$ cat src/rtl/mux2_sel_pkg.sv
// Shared constants for the MIPS datapath word selector: default data width
// and the select encodings.
package mux2_sel_pkg;

  localparam int DATA_W = 32;

  localparam logic SEL_A = 1'b0;
  localparam logic SEL_B = 1'b1;

endpackage : mux2_sel_pkg

$ cat src/rtl/mux2_sel.sv
// Two-input word selector with a combinational output X and a registered,
// valid-qualified copy x_q for use as a pipeline stage.
module mux2_sel
  import mux2_sel_pkg::*;
#(
  parameter int               WIDTH     = DATA_W,
  parameter logic [WIDTH-1:0] RESET_VAL = '0
) (
  input  logic             clk,
  input  logic             rst_n,
  input  logic [WIDTH-1:0] A,
  input  logic [WIDTH-1:0] B,
  input  logic             sel,
  input  logic             in_valid,
  output logic [WIDTH-1:0] X,
  output logic [WIDTH-1:0] x_q,
  output logic             x_q_valid
);

  logic [WIDTH-1:0] sel_word;
  logic [WIDTH-1:0] x_d;
  logic             x_q_valid_d;

  // One select expression feeds both X and the register; an unknown sel
  // merges A/B bitwise through the ?: operator.
  always_comb begin
    sel_word = (sel == SEL_B) ? B : A;
  end

  assign X = sel_word;

  always_comb begin
    x_d         = x_q;
    x_q_valid_d = 1'b0;
    if (in_valid) begin
      x_d         = sel_word;
      x_q_valid_d = 1'b1;
    end
  end

  always_ff @(posedge clk or negedge rst_n) begin
    if (!rst_n) begin
      x_q       <= RESET_VAL;
      x_q_valid <= 1'b0;
    end else begin
      x_q       <= x_d;
      x_q_valid <= x_q_valid_d;
    end
  end

endmodule : mux2_sel

$ cat config.mk
export PLATFORM = asap7
export DESIGN_NAME = mux2_sel
export DESIGN_NICKNAME = d
export VERILOG_FILES = /design/src/rtl/mux2_sel_pkg.sv /design/src/rtl/mux2_sel.sv
export SDC_FILE = /design/constraint.sdc
export NUM_CORES = 1
export LEC_CHECK = 0
export BUFFER_PORTS_ARGS = -buffer_cell BUFx4_ASAP7_75t_R
export CAP_MARGIN = 30
export CORE_MARGIN = 1
export CORE_UTILIZATION = 30
export CORNER = WC
export DETAILED_ROUTE_END_ITERATION = 16
export SLEW_MARGIN = 20
export SYNTH_ARGS = -nofsm -noshare
export SYNTH_HDL_FRONTEND = slang
export SYNTH_SLANG_ARGS = --single-unit
export TNS_END_PERCENT = 20
$ cat constraint.sdc
# times in ps, capacitances in fF
create_clock -name clk -period 395 [get_ports clk]
set_input_delay 59.25 -clock clk [delete_from_list [all_inputs] [get_ports clk]]
set_output_delay 59.25 -clock clk [all_outputs]
set_load 0.5 [all_outputs]
$ cat asap7_excerpts/config.mk
# Some lines of asap7/config.mk
# The design's config.mk overrides what is set with ?=.
export DONT_USE_CELLS          = *x1p*_ASAP7* *xp*_ASAP7*
export DONT_USE_CELLS          += SDF* ICG*
export IO_PLACER_H             ?= M4
export IO_PLACER_V             ?= M5
export PLACE_DENSITY ?= 0.60
export MIN_ROUTING_LAYER       ?= M2
export MIN_CLK_ROUTING_LAYER   ?= M4
export MAX_ROUTING_LAYER       ?= M7
$ cat asap7_excerpts/tech.lef
# Some lines of asap7/lef/asap7_tech_1x_201209.lef
LAYER M1
  TYPE ROUTING ;
  DIRECTION VERTICAL ;
  PITCH 0.036 ;
  WIDTH 0.018 ;
END M1
LAYER M2
  TYPE ROUTING ;
  DIRECTION HORIZONTAL ;
  WIDTH 0.018 ;
  PITCH 0.045 0.036 ;
END M2
LAYER M3
  TYPE ROUTING ;
  DIRECTION VERTICAL ;
  PITCH 0.036 ;
  WIDTH 0.018 ;
END M3
LAYER M4
  TYPE ROUTING ;
  DIRECTION HORIZONTAL ;
  PITCH 0.048 ;
  WIDTH 0.024 ;
END M4
LAYER M5
  TYPE ROUTING ;
  DIRECTION VERTICAL ;
  PITCH 0.048 ;
  WIDTH 0.024 ;
END M5
LAYER M6
  TYPE ROUTING ;
  DIRECTION HORIZONTAL ;
  PITCH 0.064 ;
  WIDTH 0.032 ;
END M6
LAYER M7
  TYPE ROUTING ;
  DIRECTION VERTICAL ;
  PITCH 0.064 ;
  WIDTH 0.032 ;
  TYPE ROUTING ;
  DIRECTION VERTICAL ;
END M7
# Some lines of asap7/lef/asap7sc7p5t_28_R_1x_220121a.lef
SITE asap7sc7p5t
  CLASS CORE ;
  SIZE 0.054 BY 0.270 ;
END asap7sc7p5t
$ cat asap7_excerpts/setRC.tcl
# Some lines of asap7/setRC.tcl
# kohm/um and fF/um, for estimates until the routed wires are extracted.
set_layer_rc -layer M2 -resistance 4.62311E-02 -capacitance 1.84542E-01
set_layer_rc -layer M3 -resistance 3.63251E-02 -capacitance 1.53955E-01
set_layer_rc -layer M4 -resistance 2.03083E-02 -capacitance 1.89434E-01
set_layer_rc -layer M5 -resistance 1.93005E-02 -capacitance 1.71593E-01
set_layer_rc -layer M6 -resistance 1.18619E-02 -capacitance 1.76146E-01
set_layer_rc -layer M7 -resistance 1.25311E-02 -capacitance 1.47030E-01
set_wire_rc -signal -resistance 3.23151E-02 -capacitance 1.73323E-01
set_wire_rc -clock -resistance 5.13971E-02 -capacitance 1.44549E-01
$ cat asap7_excerpts/cells.lib
/* Parts of the Liberty data used for synthesis and timing (excerpt, values as in the source). It
   holds, for a selection of cell families, the type with the most instances after synthesis of the
   first run. Some cells of the worst setup path after synthesis of the first run are included.
   Delay tables are given for some arcs of that path. Further tables are examples, with their first
   few index points only. Units and nominal conditions, the same in each file, are given once.
   Everything else is left out. */
/* asap7/lib/NLDM/asap7sc7p5t_INVBUF_RVT_SS_nldm_220122.lib.gz */
library (asap7sc7p5t_INVBUF_RVT_SS_nldm_211120) {
  delay_model : table_lookup;
  capacitive_load_unit (1,ff);
  leakage_power_unit : "1pW";
  time_unit : "1ps";
  voltage_unit : "1V";
  nom_temperature : 100;
  nom_voltage : 0.63;
  operating_conditions (PVT_0P63V_100C) {
    process : 1;
    temperature : 100;
    voltage : 0.63;
  }
  lu_table_template (delay_template_7x7_x1) {
    variable_1 : input_net_transition;
    variable_2 : total_output_net_capacitance;
  }
  cell (BUFx2_ASAP7_75t_R) {
    area : 0.0729;
    pin (Y) {
      direction : output;
      function : "A";
      max_capacitance : 92.16;
      timing () {
        related_pin : "A";
        timing_sense : positive_unate;
        timing_type : combinational;
        cell_fall (delay_template_7x7_x1) {
          index_1 ("5, 10, 20, 40, 80, 160, 320");
          index_2 ("1.44, 2.88, 5.76, 11.52, 23.04, 46.08, 92.16");
          values ( \
            "27.6902, 32.3373, 40.2369, 54.6986, 82.7959, 138.678, 250.223", \
            "29.3422, 33.9744, 41.8852, 56.3616, 84.4575, 140.361, 251.908", \
            "32.9584, 37.607, 45.5072, 60.0092, 88.1342, 144.035, 255.588", \
            "39.9892, 44.6455, 52.5143, 66.8659, 94.9252, 150.788, 262.339", \
            "51.0861, 56.051, 64.2226, 78.8034, 106.827, 162.144, 273.686", \
            "65.5947, 71.0918, 79.6918, 94.6481, 122.853, 178.479, 288.892", \
            "84.2326, 90.3932, 99.7744, 115.247, 143.56, 199.475, 310.949" \
          );
        }
      }
    }
    pin (A) {
      direction : input;
      capacitance : 0.5065;
      rise_capacitance : 0.5065;
      fall_capacitance : 0.506375;
    }
  }
  cell (INVx1_ASAP7_75t_R) {
    area : 0.04374;
    leakage_power () {
      value : 707.158;
    }
    pin (Y) {
      direction : output;
      function : "!A";
      max_capacitance : 46.08;
    }
    pin (A) {
      direction : input;
      capacitance : 0.578766;
      rise_capacitance : 0.578766;
      fall_capacitance : 0.578112;
    }
  }
  cell (INVx2_ASAP7_75t_R) {
    area : 0.05832;
    pin (Y) {
      direction : output;
      function : "!A";
      max_capacitance : 92.16;
      timing () {
        related_pin : "A";
        timing_sense : negative_unate;
        timing_type : combinational;
        cell_fall (delay_template_7x7_x1) {
          index_1 ("5, 10, 20, 40, 80, 160, 320");
          index_2 ("1.44, 2.88, 5.76, 11.52, 23.04, 46.08, 92.16");
          values ( \
            "7.64839, 11.1772, 18.1694, 32.1173, 59.9632, 115.725, 227.122", \
            "9.46342, 13.0007, 20.0403, 33.9318, 61.8148, 117.44, 228.859", \
            "12.669, 16.7959, 23.8112, 37.7325, 65.6073, 121.241, 232.515", \
            "17.0873, 22.8326, 31.5101, 45.5291, 73.4547, 129.268, 240.304", \
            "23.0666, 31.2309, 43.3065, 60.842, 88.9141, 143.928, 254.577", \
            "31.041, 42.288, 59.2652, 84.1483, 119.386, 175.811, 286.956", \
            "41.5641, 57.5085, 81.2322, 115.708, 165.692, 236.708, 349.171" \
          );
        }
      }
    }
    pin (A) {
      direction : input;
      capacitance : 1.10936;
      rise_capacitance : 1.10936;
      fall_capacitance : 1.10765;
    }
  }
}
/* asap7/lib/NLDM/asap7sc7p5t_OA_RVT_SS_nldm_211120.lib.gz */
library (asap7sc7p5t_OA_RVT_SS_nldm_211120) {
  cell (OA21x2_ASAP7_75t_R) {
    area : 0.10206;
    leakage_power () {
      value : 2495.68;
    }
    pin (Y) {
      direction : output;
      function : "(A1 * B) + (A2 * B)";
      max_capacitance : 92.16;
    }
    pin (A1) {
      direction : input;
      capacitance : 0.513005;
      rise_capacitance : 0.508331;
      fall_capacitance : 0.513005;
    }
    pin (A2) {
      direction : input;
      capacitance : 0.542924;
      rise_capacitance : 0.542924;
      fall_capacitance : 0.542145;
    }
    pin (B) {
      direction : input;
      capacitance : 0.531608;
      rise_capacitance : 0.531608;
      fall_capacitance : 0.525547;
    }
  }
}
/* asap7/lib/NLDM/asap7sc7p5t_SEQ_RVT_SS_nldm_220123.lib */
library (asap7sc7p5t_SEQ_RVT_SS_nldm_220123) {
  power_lut_template (passive_power_template_7x1) {
    variable_1 : input_transition_time;
  }
  cell (DFFASRHQNx1_ASAP7_75t_R) {
    area : 0.37908;
    leakage_power () {
      value : 4004.39;
    }
    pin (QN) {
      direction : output;
      function : "IQN";
      max_capacitance : 46.08;
    }
    pin (CLK) {
      direction : input;
      capacitance : 0.433982;
      rise_capacitance : 0.433982;
      fall_capacitance : 0.433396;
      internal_power () {
        when : "(!D * !RESETN * !SETN * !QN)";
        rise_power (passive_power_template_7x1) {
          index_1 ("5, 10");
          values ( \
            "0.212268, 0.210696" \
          );
        }
      }
    }
    pin (D) {
      direction : input;
      capacitance : 0.527811;
      rise_capacitance : 0.527811;
      fall_capacitance : 0.521693;
    }
    pin (RESETN) {
      direction : input;
      capacitance : 0.704025;
      rise_capacitance : 0.704025;
      fall_capacitance : 0.701066;
    }
    pin (SETN) {
      direction : input;
      capacitance : 1.02641;
      rise_capacitance : 1.02641;
      fall_capacitance : 1.0259;
    }
    ff (IQN,IQNN) {
      clear : "!SETN";
      clocked_on : "CLK";
      next_state : "!D";
      preset : "!RESETN";
    }
  }
}
/* asap7/lib/NLDM/asap7sc7p5t_SIMPLE_RVT_SS_nldm_211120.lib.gz */
library (asap7sc7p5t_SIMPLE_RVT_SS_nldm_211120) {
  lu_table_template (delay_template_7x7_x1) {
    variable_1 : input_net_transition;
    variable_2 : total_output_net_capacitance;
  }
  cell (NAND2x1_ASAP7_75t_R) {
    area : 0.08748;
    pin (Y) {
      direction : output;
      function : "(!A) + (!B)";
      max_capacitance : 46.08;
      timing () {
        related_pin : "B";
        timing_sense : negative_unate;
        timing_type : combinational;
        cell_rise (delay_template_7x7_x1) {
          index_1 ("5, 10, 20, 40, 80, 160, 320");
          index_2 ("0.72, 1.44, 2.88, 5.76, 11.52, 23.04, 46.08");
          values ( \
            "12.3744, 17.2705, 26.6898, 45.2205, 82.0822, 155.694, 302.851", \
            "13.9611, 18.9133, 28.3629, 46.9443, 83.8282, 157.491, 304.64", \
            "17.548, 22.3197, 31.8669, 50.5575, 87.4359, 161.049, 308.168", \
            "23.1055, 29.3877, 39.2225, 57.8283, 94.6082, 168.332, 315.63", \
            "30.7731, 39.3122, 52.6255, 72.7843, 109.539, 182.741, 330.503", \
            "41.2719, 53.0757, 71.5333, 99.1841, 140.36, 213.306, 360.3", \
            "56.4957, 71.9807, 96.7436, 134.789, 192.036, 275.345, 422.132" \
          );
        }
      }
    }
    pin (A) {
      direction : input;
      capacitance : 0.924899;
      rise_capacitance : 0.924899;
      fall_capacitance : 0.89242;
    }
    pin (B) {
      direction : input;
      capacitance : 0.924444;
      rise_capacitance : 0.924352;
      fall_capacitance : 0.924444;
    }
  }
}
After elaboration in Yosys (flattened, before gate mapping). Cells that the tools add are included.

Word-level logic and storage cells: 4. Bits in registers: 33. Output and inout bits: 65. Input bits: 68.

Multiplexer cells: 2.

Operators with widths (count): $mux 32 (1); $mux 1 (1).

Longest topological paths before layout. Gate-level depths: netlist of the first run.

Depth after elaboration: 1. Depth in mapped cells: 4. Gate-level depth less buffers: 3.

Worst setup path after synthesis of the first run. OpenSTA, ideal clock, no wires.

Path type: input to register. From: input in_valid. To: register x_q[10]. Library setup time: 34.1 ps. Stages on the path: 4. Required time: 360.9 ps. Slack: 166.8 ps. Data arrival time: 194.1 ps. Buffers on the path: 1. Cells stage by stage: INVx2 BUFx2 NAND2x1 OA21x2.

RTL lines: from (decl) (line mux2_sel.sv:14) `input logic in_valid,`; to (signal assigned) (line mux2_sel.sv:43) `x_q <= RESET_VAL;`; to (signal assigned) (line mux2_sel.sv:46) `x_q <= x_d;`; to (decl) (line mux2_sel.sv:16) `output logic [WIDTH-1:0] x_q,`.

Worst setup path after layout of the first run.
From: input sel. To: output X[30].

Word-level cells in the longest chain between the ends: 1.

Ends and longest elaborated chain: from (decl) (line mux2_sel.sv:13) `input logic sel,`; $mux 32 (line mux2_sel.sv:27) `sel_word = (sel == SEL_B) ? B : A;`; to (decl) (line mux2_sel.sv:15) `output logic [WIDTH-1:0] X,`.

No other way between the ends.

The excerpt's cells in the synthesized netlist of the first run.
Cells by type: DFFASRHQNx1 (count 33, area of all instances 12.510 um^2); INVx1 (count 33, area of all instances 1.443 um^2); OA21x2 (count 32, area of all instances 3.266 um^2); NAND2x1 (count 32, area of all instances 2.799 um^2); BUFx2 (count 8, area of all instances 0.583 um^2); INVx2 (count 2, area of all instances 0.117 um^2); types not in the excerpt (6) (count 69, area of all instances 6.517 um^2); total (count 209, area of all instances 27.235 um^2).

Slew, load and delay along the worst setup path after synthesis of the first run. OpenSTA, ideal clock, no wires.

Path type: input to register. Input arrival: 59.2 ps.

Arc by arc: INVx2 (pins A to Y, edges rise to fall, input transition 0.0 ps, output load 6.70 fF, arc delay 18.6 ps); BUFx2 (pins A to Y, edges fall to fall, input transition 34.8 ps, output load 9.24 fF, arc delay 59.4 ps); NAND2x1 (pins B to Y, edges fall to rise, input transition 52.4 ps, output load 0.53 fF, arc delay 23.7 ps); OA21x2 (pins B to Y, edges rise to rise, input transition 26.7 ps, output load 0.53 fF, arc delay 33.2 ps).

Data arrival time: 194.1 ps. Required time: 360.9 ps. Slack: 166.8 ps.

==> flow_metrics.env, run 1 <==
export IMPL_grt_total_usage_pct=6.66
export IMPL_tightest_slew_ps=165
export IMPL_r2r_cells=2
export IMPL_drtPass1Iterations=4
export IMPL_synthAdderAreaFrac_pct=0
export IMPL_r2r_start="x_q[28]"
export IMPL_cts_sinks=33
export IMPL_cap_violations=0
export IMPL_worstSetupPathType="primary input to output pin"
export IMPL_max_freq_mhz=2790
export IMPL_min_path_type="primary input to asynchronous set/reset pin"
export IMPL_syn_inst=209
export IMPL_r2r_end="x_q[28]"
export IMPL_cts_root_buf="BUFx2"
export IMPL_synth_cell_types=12
export IMPL_cts_htree_levels=2
export IMPL_syn_area_per_cell_um2=0.130
export IMPL_critPathLaunchType="primary input"
export IMPL_dr_first_iter_drc_count=32
export IMPL_p_leak_nw=479
export IMPL_nets=441
export IMPL_cts_max_path_buffers=2
export IMPL_via_count=2348
export IMPL_peakVddDrop_mv=1.42
export IMPL_synth_comb_area_leader="compound AO/OA/AOI/OAI gates"
export IMPL_fin_crit_sh_pct=90.7
export IMPL_cts_tree="built"
export IMPL_status="finished clean"
export IMPL_avgViaCountPerCell=5.32
export IMPL_grt_max_degree=34
export IMPL_yosysWarningCount=1
export IMPL_place_congestion=0.557
export IMPL_diodes=0
export IMPL_drive_above_1_share_pct=64.3
export IMPL_power_density_mw_per_mm2=4550
export IMPL_synth_xor_area_share_pct=0
export IMPL_ant_nets=0
export IMPL_wl_um=722
export IMPL_fin_crit_ps=358
export IMPL_initial_core_util_pct=31.4
export IMPL_fillers=507
export IMPL_row_count=34
export IMPL_grt_pass1_vias=2344
export IMPL_layout_commonest_cell="BUFx4"
export IMPL_synthSimpleGateAreaFrac_pct=20.6
export IMPL_report_final_slew_viol_count=0
export IMPL_worstPathRequired_ps=336
export IMPL_synth_seq_cells=33
export IMPL_cts_made_buffers=5
export IMPL_finalClockSkew_ps=0
export IMPL_drc=0
export IMPL_ioPinCount=133
export IMPL_final_cell_mix="BUFx4 (132), INVx1 (33), DFFASRHQNx1 (33), TIEHIx1 (33)"
export IMPL_reg2reg_slack_ps=200
export IMPL_dieArea_um2=133
export IMPL_die_y_um=11.5
export IMPL_power_total_uw=201
export IMPL_report_final_hold_viol_count=0
export IMPL_path_clk_slew_ps=45
export IMPL_grt_ovfl_total=0
export IMPL_detailed_place_hpwl_um=588
export IMPL_synth_compound_area_share_pct=23.9
export IMPL_final_core_utilization_pct=50.9
export IMPL_maxSlewHeadroom_pct=48.3
export IMPL_areaGrowthSynthToFinish_pct=62.3
export IMPL_crit_path_end_kind="output pin"
export IMPL_cp_arrival_ps=299
export IMPL_rsz0062_at_grt="false"
export IMPL_final_setup_viol_count=0
export IMPL_syn_area_um2=27.2
export IMPL_yosysSeqAreaShare_pct=45.9
export IMPL_grt_pass1_wl_um=1140
export IMPL_core_um2=86.8
export IMPL_post_cts_setup_buffers=0
export IMPL_setup_tns_ps=0
export IMPL_clock_latency_ps=74
export IMPL_die_width_um=11.5
export IMPL_wl_per_cell_um=1.64
export IMPL_portBuffers=132
export IMPL_crit_fanout=32
-- worst max-delay path, cell delays in order --
cell	delay, ps
BUFx4	51
INVx2	86
AO21x2	63
BUFx4	35
-- area by class of cell --
class                      count  area, um^2  area share [%]
clock buffer                   7       0.612            1.39
inverter                      35        1.57            3.56
multi-input combinational    128        12.1            27.4
sequential                    33        12.5            28.3
tap                           68        1.98            4.49
tie                           33        1.44            3.27
timing repair buffer         137        14.0            31.6
-- worst max path at each step --
stage | cells after the start | slack [ps] | from | to
finish | 4 | 37 | sel | X[30]
global placement | 4 | 32 | sel | X[30]
global route | 4 | 18 | sel | X[30]
floorplan | 4 | 167 | in_valid | x_q[10]
detailed placement | 4 | 33 | sel | X[30]
CTS | 4 | 32 | sel | X[30]
-- routing by layer --
metal / routed length [um] / GRT usage, % / vias up
M2: 264 / 14.0 / 1158
M1: - / - / 936
M5: 77 / 4.17 / 0
M7: 0 / 0 / -
M6: 0 / 0 / 0
M4: 99 / 4.57 / 73
M3: 281 / 10.7 / 181
-- flip-flops by register name (all words and copies together) (netlist names) --
register / count
x_q_valid: 1
x_q: 32
-- stage by stage --
stage | setup slack (ps) | hold WS, ps | std cells | instance area [um^2]
6_report | 36.7 | 18.6 | 441 | 44.2
5_1_grt | 18.3 | 12.6 | 441 | 44.2
4_1_cts | 32.2 | 16.1 | 441 | 44.2
3_5_place_dp | 32.9 | 81.7 | 432 | 43.4
3_3_place_gp | 32.4 | 81.1 | 432 | 43.4
2_1_floorplan | 167 | 31.0 | 241 | 28.6
-- logic make-up (layout without fill, tap and decap cells) --
| group | Yosys count | after routing |
|---|---|---|
| compound gates | 64 | 64 |
| simple gates | 64 | 64 |
| flops | 33 | 33 |
| other cells | 1 | 33 |
| buf+inv | 47 | 179 |
-- synth_stat cells, drive strengths merged --
| cell | n | area, um^2 |
|---|---|---|
| INV | 35 | 1.56 |
| DFFASRHQN | 33 | 12.5 |
| AND2 | 32 | 2.80 |
| AO21 | 32 | 3.24 |
| NAND2 | 32 | 2.80 |
| OA21 | 32 | 3.27 |
| BUF | 12 | 1.02 |
| TIEHI | 1 | 0.0437 |
-- power breakdown --
part           internal, mW  switching [mW]
Combinational        0.0525          0.0244
Sequential           0.0749         0.00586
Clock                0.0187          0.0243
Total                 0.146          0.0545
-- timing repair --
| item | CTS | global route |
|---|---|---|
| setup endpoints to repair | 0 | 0 |
| hold buffers | 2 | 0 |
| gates resized for setup | 0 | 0 |
| hold endpoints to repair | 18 | 0 |
No activity file was read; power rests on OpenSTA's default activity.
==> inputs of run 2 (changes only) <==
--- a/config.mk
+++ b/config.mk
@@ -11,6 +11,7 @@
 export CORE_UTILIZATION = 30
 export CORNER = WC
 export DETAILED_ROUTE_END_ITERATION = 16
+export SETUP_SLACK_MARGIN = 50.0
 export SLEW_MARGIN = 20
 export SYNTH_ARGS = -nofsm -noshare
 export SYNTH_HDL_FRONTEND = slang
==> flow_metrics.env, run 2 (synthesis results as in run 1) <==
export IMPL_p_leak_nw=484
export IMPL_grt_pass1_wl_um=1140
export IMPL_fillers=505
export IMPL_dr_first_iter_drc_count=38
export IMPL_critPathLaunchType="primary input"
export IMPL_via_count=2342
export IMPL_fin_crit_sh_pct=84.1
export IMPL_grt_pass1_vias=2344
export IMPL_ant_nets=0
export IMPL_rsz0062_at_grt="false"
export IMPL_crit_chain="BUFx4, BUFx12f, AND2x2, AO21x2, BUFx4"
export IMPL_cap_violations=0
export IMPL_layout_commonest_cell="BUFx4"
export IMPL_report_final_slew_viol_count=0
export IMPL_path_clk_slew_ps=45
export IMPL_cts_tree="built"
export IMPL_die_y_um=11.5
export IMPL_fin_cells=441
export IMPL_cts_max_path_buffers=2
export IMPL_cts_htree_levels=2
export IMPL_clock_latency_ps=73
export IMPL_cp_arrival_ps=273
export IMPL_crit_fanout=17
export IMPL_report_final_hold_viol_count=0
export IMPL_drc=0
export IMPL_setup_tns_ps=0
export IMPL_placed_cells=432
export IMPL_regMostFlops="x_q"
export IMPL_die_width_um=11.5
export IMPL_initial_core_util_pct=31.4
export IMPL_r2r_start="x_q[28]"
export IMPL_peakVddDrop_mv=1.42
export IMPL_r2r_end="x_q[28]"
export IMPL_diodes=0
export IMPL_status="finished clean"
export IMPL_portBuffers=132
export IMPL_min_path_type="primary input to asynchronous set/reset pin"
export IMPL_slowest_stage="BUFx4"
export IMPL_final_setup_viol_count=0
export IMPL_reg_top3="x_q (32), x_q_valid (1)"
export IMPL_crit_path_end_kind="output pin"
export IMPL_post_cts_setup_buffers=0
export IMPL_finalClockSkew_ps=0
export IMPL_cts_sinks=33
export IMPL_multi_input_area_um2=12.1
export IMPL_detailed_place_hpwl_um=588
export IMPL_row_count=34
export IMPL_power_density_mw_per_mm2=4540
export IMPL_fin_crit_ps=332
export IMPL_areaGrowthSynthToFinish_pct=63.0
export IMPL_final_cell_mix="BUFx4 (132), INVx1 (33), DFFASRHQNx1 (33), TIEHIx1 (33)"
export IMPL_final_core_utilization_pct=51.2
export IMPL_crit_path_frequent_cell="BUFx4"
export IMPL_drtPass1Iterations=4
export IMPL_wl_um=723
export IMPL_grt_ovfl_total=0
export IMPL_worstPathRequired_ps=336
export IMPL_maxSlewHeadroom_pct=61.4
export IMPL_r2r_cells=2
export IMPL_cp_top_family="buffers and inverters"
export IMPL_cp_num_buf_inv=3
export IMPL_tightest_slew_ps=123
export IMPL_slowest_delay_ps=55
export IMPL_nets=441
export IMPL_avgViaCountPerCell=5.31
export IMPL_place_congestion=0.557
export IMPL_max_freq_mhz=3010
export IMPL_drive_above_1_share_pct=64.3
export IMPL_grt_max_degree=34
export IMPL_cts_made_buffers=5
export IMPL_wl_per_cell_um=1.64
export IMPL_cts_root_buf="BUFx2"
export IMPL_worstSetupPathType="primary input to output pin"
export IMPL_grt_total_usage_pct=6.66
export IMPL_dieArea_um2=133
export IMPL_reg2reg_slack_ps=200
export IMPL_ioPinCount=133
export IMPL_core_um2=86.8
export IMPL_regArea_um2=12.5
export IMPL_largest_reg_flops=32
==> run 2: cell types whose count changed in the layout (fill, tap and decap cells not counted) <==
cell     delta
BUFx12f     +1
INVx4       +1
INVx2       -1
BUFx3       -1
==> run 2: worst register-to-register path, stage by stage (launching register included) <==
cell	delay, ps
DFFASRHQNx1	110
NAND2x1	30
OA21x2	34
==> run 2: per-layer routing <==
metal | global-route usage, % | routed length [um]
M2 | 14.0 | 266
M7 | 0 | 0
M4 | 4.57 | 98
M5 | 4.17 | 77
M6 | 0 | 0
M3 | 10.7 | 281
==> run 2: what timing repair did <==
action                                 in CTS  in global routing
setup endpoints to repair                  32                 17
resized for setup                           2                  3
endpoints found under the hold margin      18                  0
hold buffers                                2                  0
==> run 2: final cells by class <==
type / instances / share of cell area, %
clock buffers: 7 / 1.38
inverters: 35 / 3.61
multi-input cells: 128 / 27.3
flip-flops and latches: 33 / 28.2
well taps: 68 / 4.47
tie cells: 33 / 3.25
repair buffers: 137 / 31.9
==> run 2: worst max-delay path by stage <==
stage | slack, ps | endpoint | cells past startpoint | start
CTS | 50 | X[28] | 5 | sel
global route | 54 | X[28] | 5 | sel
global placement | 32 | X[30] | 4 | sel
detailed placement | 33 | X[30] | 4 | sel
floorplan | 167 | x_q[10] | 4 | in_valid
finish | 63 | X[28] | 5 | sel
==> run 2: power by group <==
part	internal, mW	switching, mW	total [mW]
sequential	0.0749	0.00586	0.0808
clock	0.0187	0.0242	0.0429
combinational	0.0529	0.0245	0.0777
total	0.146	0.0546	0.201
==> run 2: metrics by stage <==
stage                     area [um^2]  total power, mW  hold slack [ps]  setup WS, ps
final                            44.4            0.201             18.9          62.7
after global placement           43.4            0.160             81.1          32.4
after floorplan                  28.6            0.117             31.0           167
after global routing             44.4            0.210             12.6          53.7
after detailed placement         43.4            0.160             81.7          32.9
after CTS                        44.2            0.204             16.1          50.3
==> inputs of run 3 (changes only) <==
==> constraint.sdc (replaced) <==
# times in ps, capacitances in fF
create_clock -name clk -period 290 [get_ports clk]
set_input_delay 43.5 -clock clk [delete_from_list [all_inputs] [get_ports clk]]
set_output_delay 43.5 -clock clk [all_outputs]
set_load 0.5 [all_outputs]
==> flow_metrics.env, run 3 (synthesis results as in run 1) <==
export IMPL_status="finished clean"
export IMPL_fin_crit_sh_pct=96.2
export IMPL_grt_total_usage_pct=7.15
export IMPL_crit_path_end_kind="output pin"
export IMPL_maxSlewHeadroom_pct=61.3
export IMPL_row_count=34
export IMPL_cap_violations=0
export IMPL_critPathLaunchType="register"
export IMPL_cp_top_family="flip-flops"
export IMPL_grt_pass1_wl_um=1220
export IMPL_slowest_delay_ps=106
export IMPL_rsz0062_at_grt="true"
export IMPL_fin_cells=470
export IMPL_report_final_hold_viol_count=0
export IMPL_reg_top3="x_q (32), x_q_valid (1)"
export IMPL_wl_um=761
export IMPL_drc=0
export IMPL_finalClockSkew_ps=0
export IMPL_crit_fanout=2
export IMPL_cts_htree_levels=2
export IMPL_grt_use_m2_pct=14.7
export IMPL_final_core_utilization_pct=55.5
export IMPL_die_y_um=11.5
export IMPL_ioPinCount=133
export IMPL_final_setup_viol_count=0
export IMPL_drive_above_1_share_pct=66.9
export IMPL_worstSetupPathType="register to output pin"
export IMPL_slowest_stage="DFFASRHQNx1"
export IMPL_final_cell_mix="BUFx4 (66), BUFx4f (65), INVx1 (33), DFFASRHQNx1 (33), TIEHIx1 (33)"
export IMPL_cp_arrival_ps=236
export IMPL_avgViaCountPerCell=5.27
export IMPL_p_leak_nw=547
export IMPL_via_count=2478
export IMPL_die_width_um=11.5
export IMPL_report_final_slew_viol_count=0
export IMPL_top_usage_layer="M2"
export IMPL_core_um2=86.8
export IMPL_diodes=0
export IMPL_fillers=524
export IMPL_worstPathRequired_ps=247
export IMPL_placed_cells=434
export IMPL_cts_made_buffers=5
export IMPL_largest_reg_flops=32
export IMPL_wl_per_cell_um=1.62
export IMPL_power_density_mw_per_mm2=5970
export IMPL_grt_ovfl_total=0
export IMPL_path_clk_slew_ps=46
export IMPL_portBuffers=132
export IMPL_cts_max_path_buffers=2
export IMPL_use_m3_pct=12.1
export IMPL_dieArea_um2=133
export IMPL_cts_sinks=33
export IMPL_min_path_type="primary input to asynchronous set/reset pin"
export IMPL_cp_num_buf_inv=2
export IMPL_grt_pass1_vias=2554
export IMPL_cts_root_buf="BUFx2"
export IMPL_areaGrowthSynthToFinish_pct=76.8
export IMPL_crit_chain="INVx1, BUFx4f"
export IMPL_grt_max_degree=34
export IMPL_detailed_place_hpwl_um=588
export IMPL_fin_crit_ps=279
export IMPL_nets=469
export IMPL_clock_latency_ps=76
export IMPL_peakVddDrop_mv=1.86
export IMPL_dr_first_iter_drc_count=46
export IMPL_initial_core_util_pct=31.4
export IMPL_layout_commonest_cell="BUFx4"
export IMPL_use_m4_pct=4.69
export IMPL_drtPass1Iterations=3
export IMPL_regMostFlops="x_q"
export IMPL_place_congestion=0.550
export IMPL_tightest_slew_ps=124
export IMPL_ant_nets=0
export IMPL_cts_tree="built"
export IMPL_max_freq_mhz=3580
==> run 3: cell types whose count changed in the layout (fill, tap and decap cells not counted), sizes merged <==
cell	previous run	this run
BUF	144	173
==> run 3: path summary, 6_finish.rpt <==
path / from / end / slack, ps / cells after the start
setup / recovery: x_q[24] / x_q[24] / 11 / 2
hold / removal: rst_n / x_q[0] / 22 / 3
setup reg to reg: x_q[28] / x_q[28] / 52 / 4
hold reg to reg: x_q[9] / x_q[9] / 102 / 2
max in group asynchronous: rst_n / x_q[2] / 222 / 3
min in group clk: in_valid / x_q_valid / 30 / 3
==> run 3: where the power goes <==
group | switching [mW] | internal [mW]
Combinational | 0.0412 | 0.0820
Clock | 0.0335 | 0.0215
Sequential | 0.00667 | 0.102
==> run 3: what timing repair did <==
item,in CTS,in global routing
hold buffers,2,2
pin swaps,1,32
resized for setup,15,69
endpoints found under the hold margin,34,6
gates cloned,2,0
setup buffers,14,8
setup endpoints to repair,65,65
==> run 3: worst register-to-register path, delay by kind of cell (launching register included) <==
kind / cells / stage delay [ps]
AOI/OAI and AO/OA: 1 / 32
buffers and inverters: 2 / 63
DFF: 1 / 105
and+or+nand+nor: 1 / 17
==> run 3: per-stage QoR <==
stage | setup TNS, ps | hold slack, ps | area (um^2) | setup slack [ps] | power [mW]
final | 0 | 22.4 | 48.2 | 10.9 | 0.287
after global routing | -7.27 | 20.5 | 48.2 | -3.30 | 0.300
after CTS | 0 | 1.61 | 46.1 | 7.42 | 0.281
after detailed placement | -556 | 65.5 | 43.8 | -20.5 | 0.220
after global placement | -526 | 65.2 | 43.8 | -20.3 | 0.220
after floorplan | 0 | 15.3 | 28.6 | 77.5 | 0.160
==> run 3: cell type report <==
type / instances / area (um^2) / area share [%]
clock buffer: 8 / 0.583 / 1.21
inverter: 35 / 1.66 / 3.45
multi-input combinational: 128 / 12.1 / 25.1
sequential: 33 / 12.5 / 26.0
tap: 68 / 1.98 / 4.12
tie: 33 / 1.44 / 3.00
timing repair buffer: 165 / 17.9 / 37.1
==> run 3: layer usage <==
metal / wire length (um) / part of all wire (%)
M5: 70 / 9.2
M2: 273 / 36
M6: 0 / 0
M4: 100 / 13
M7: 0 / 0
M3: 316 / 42
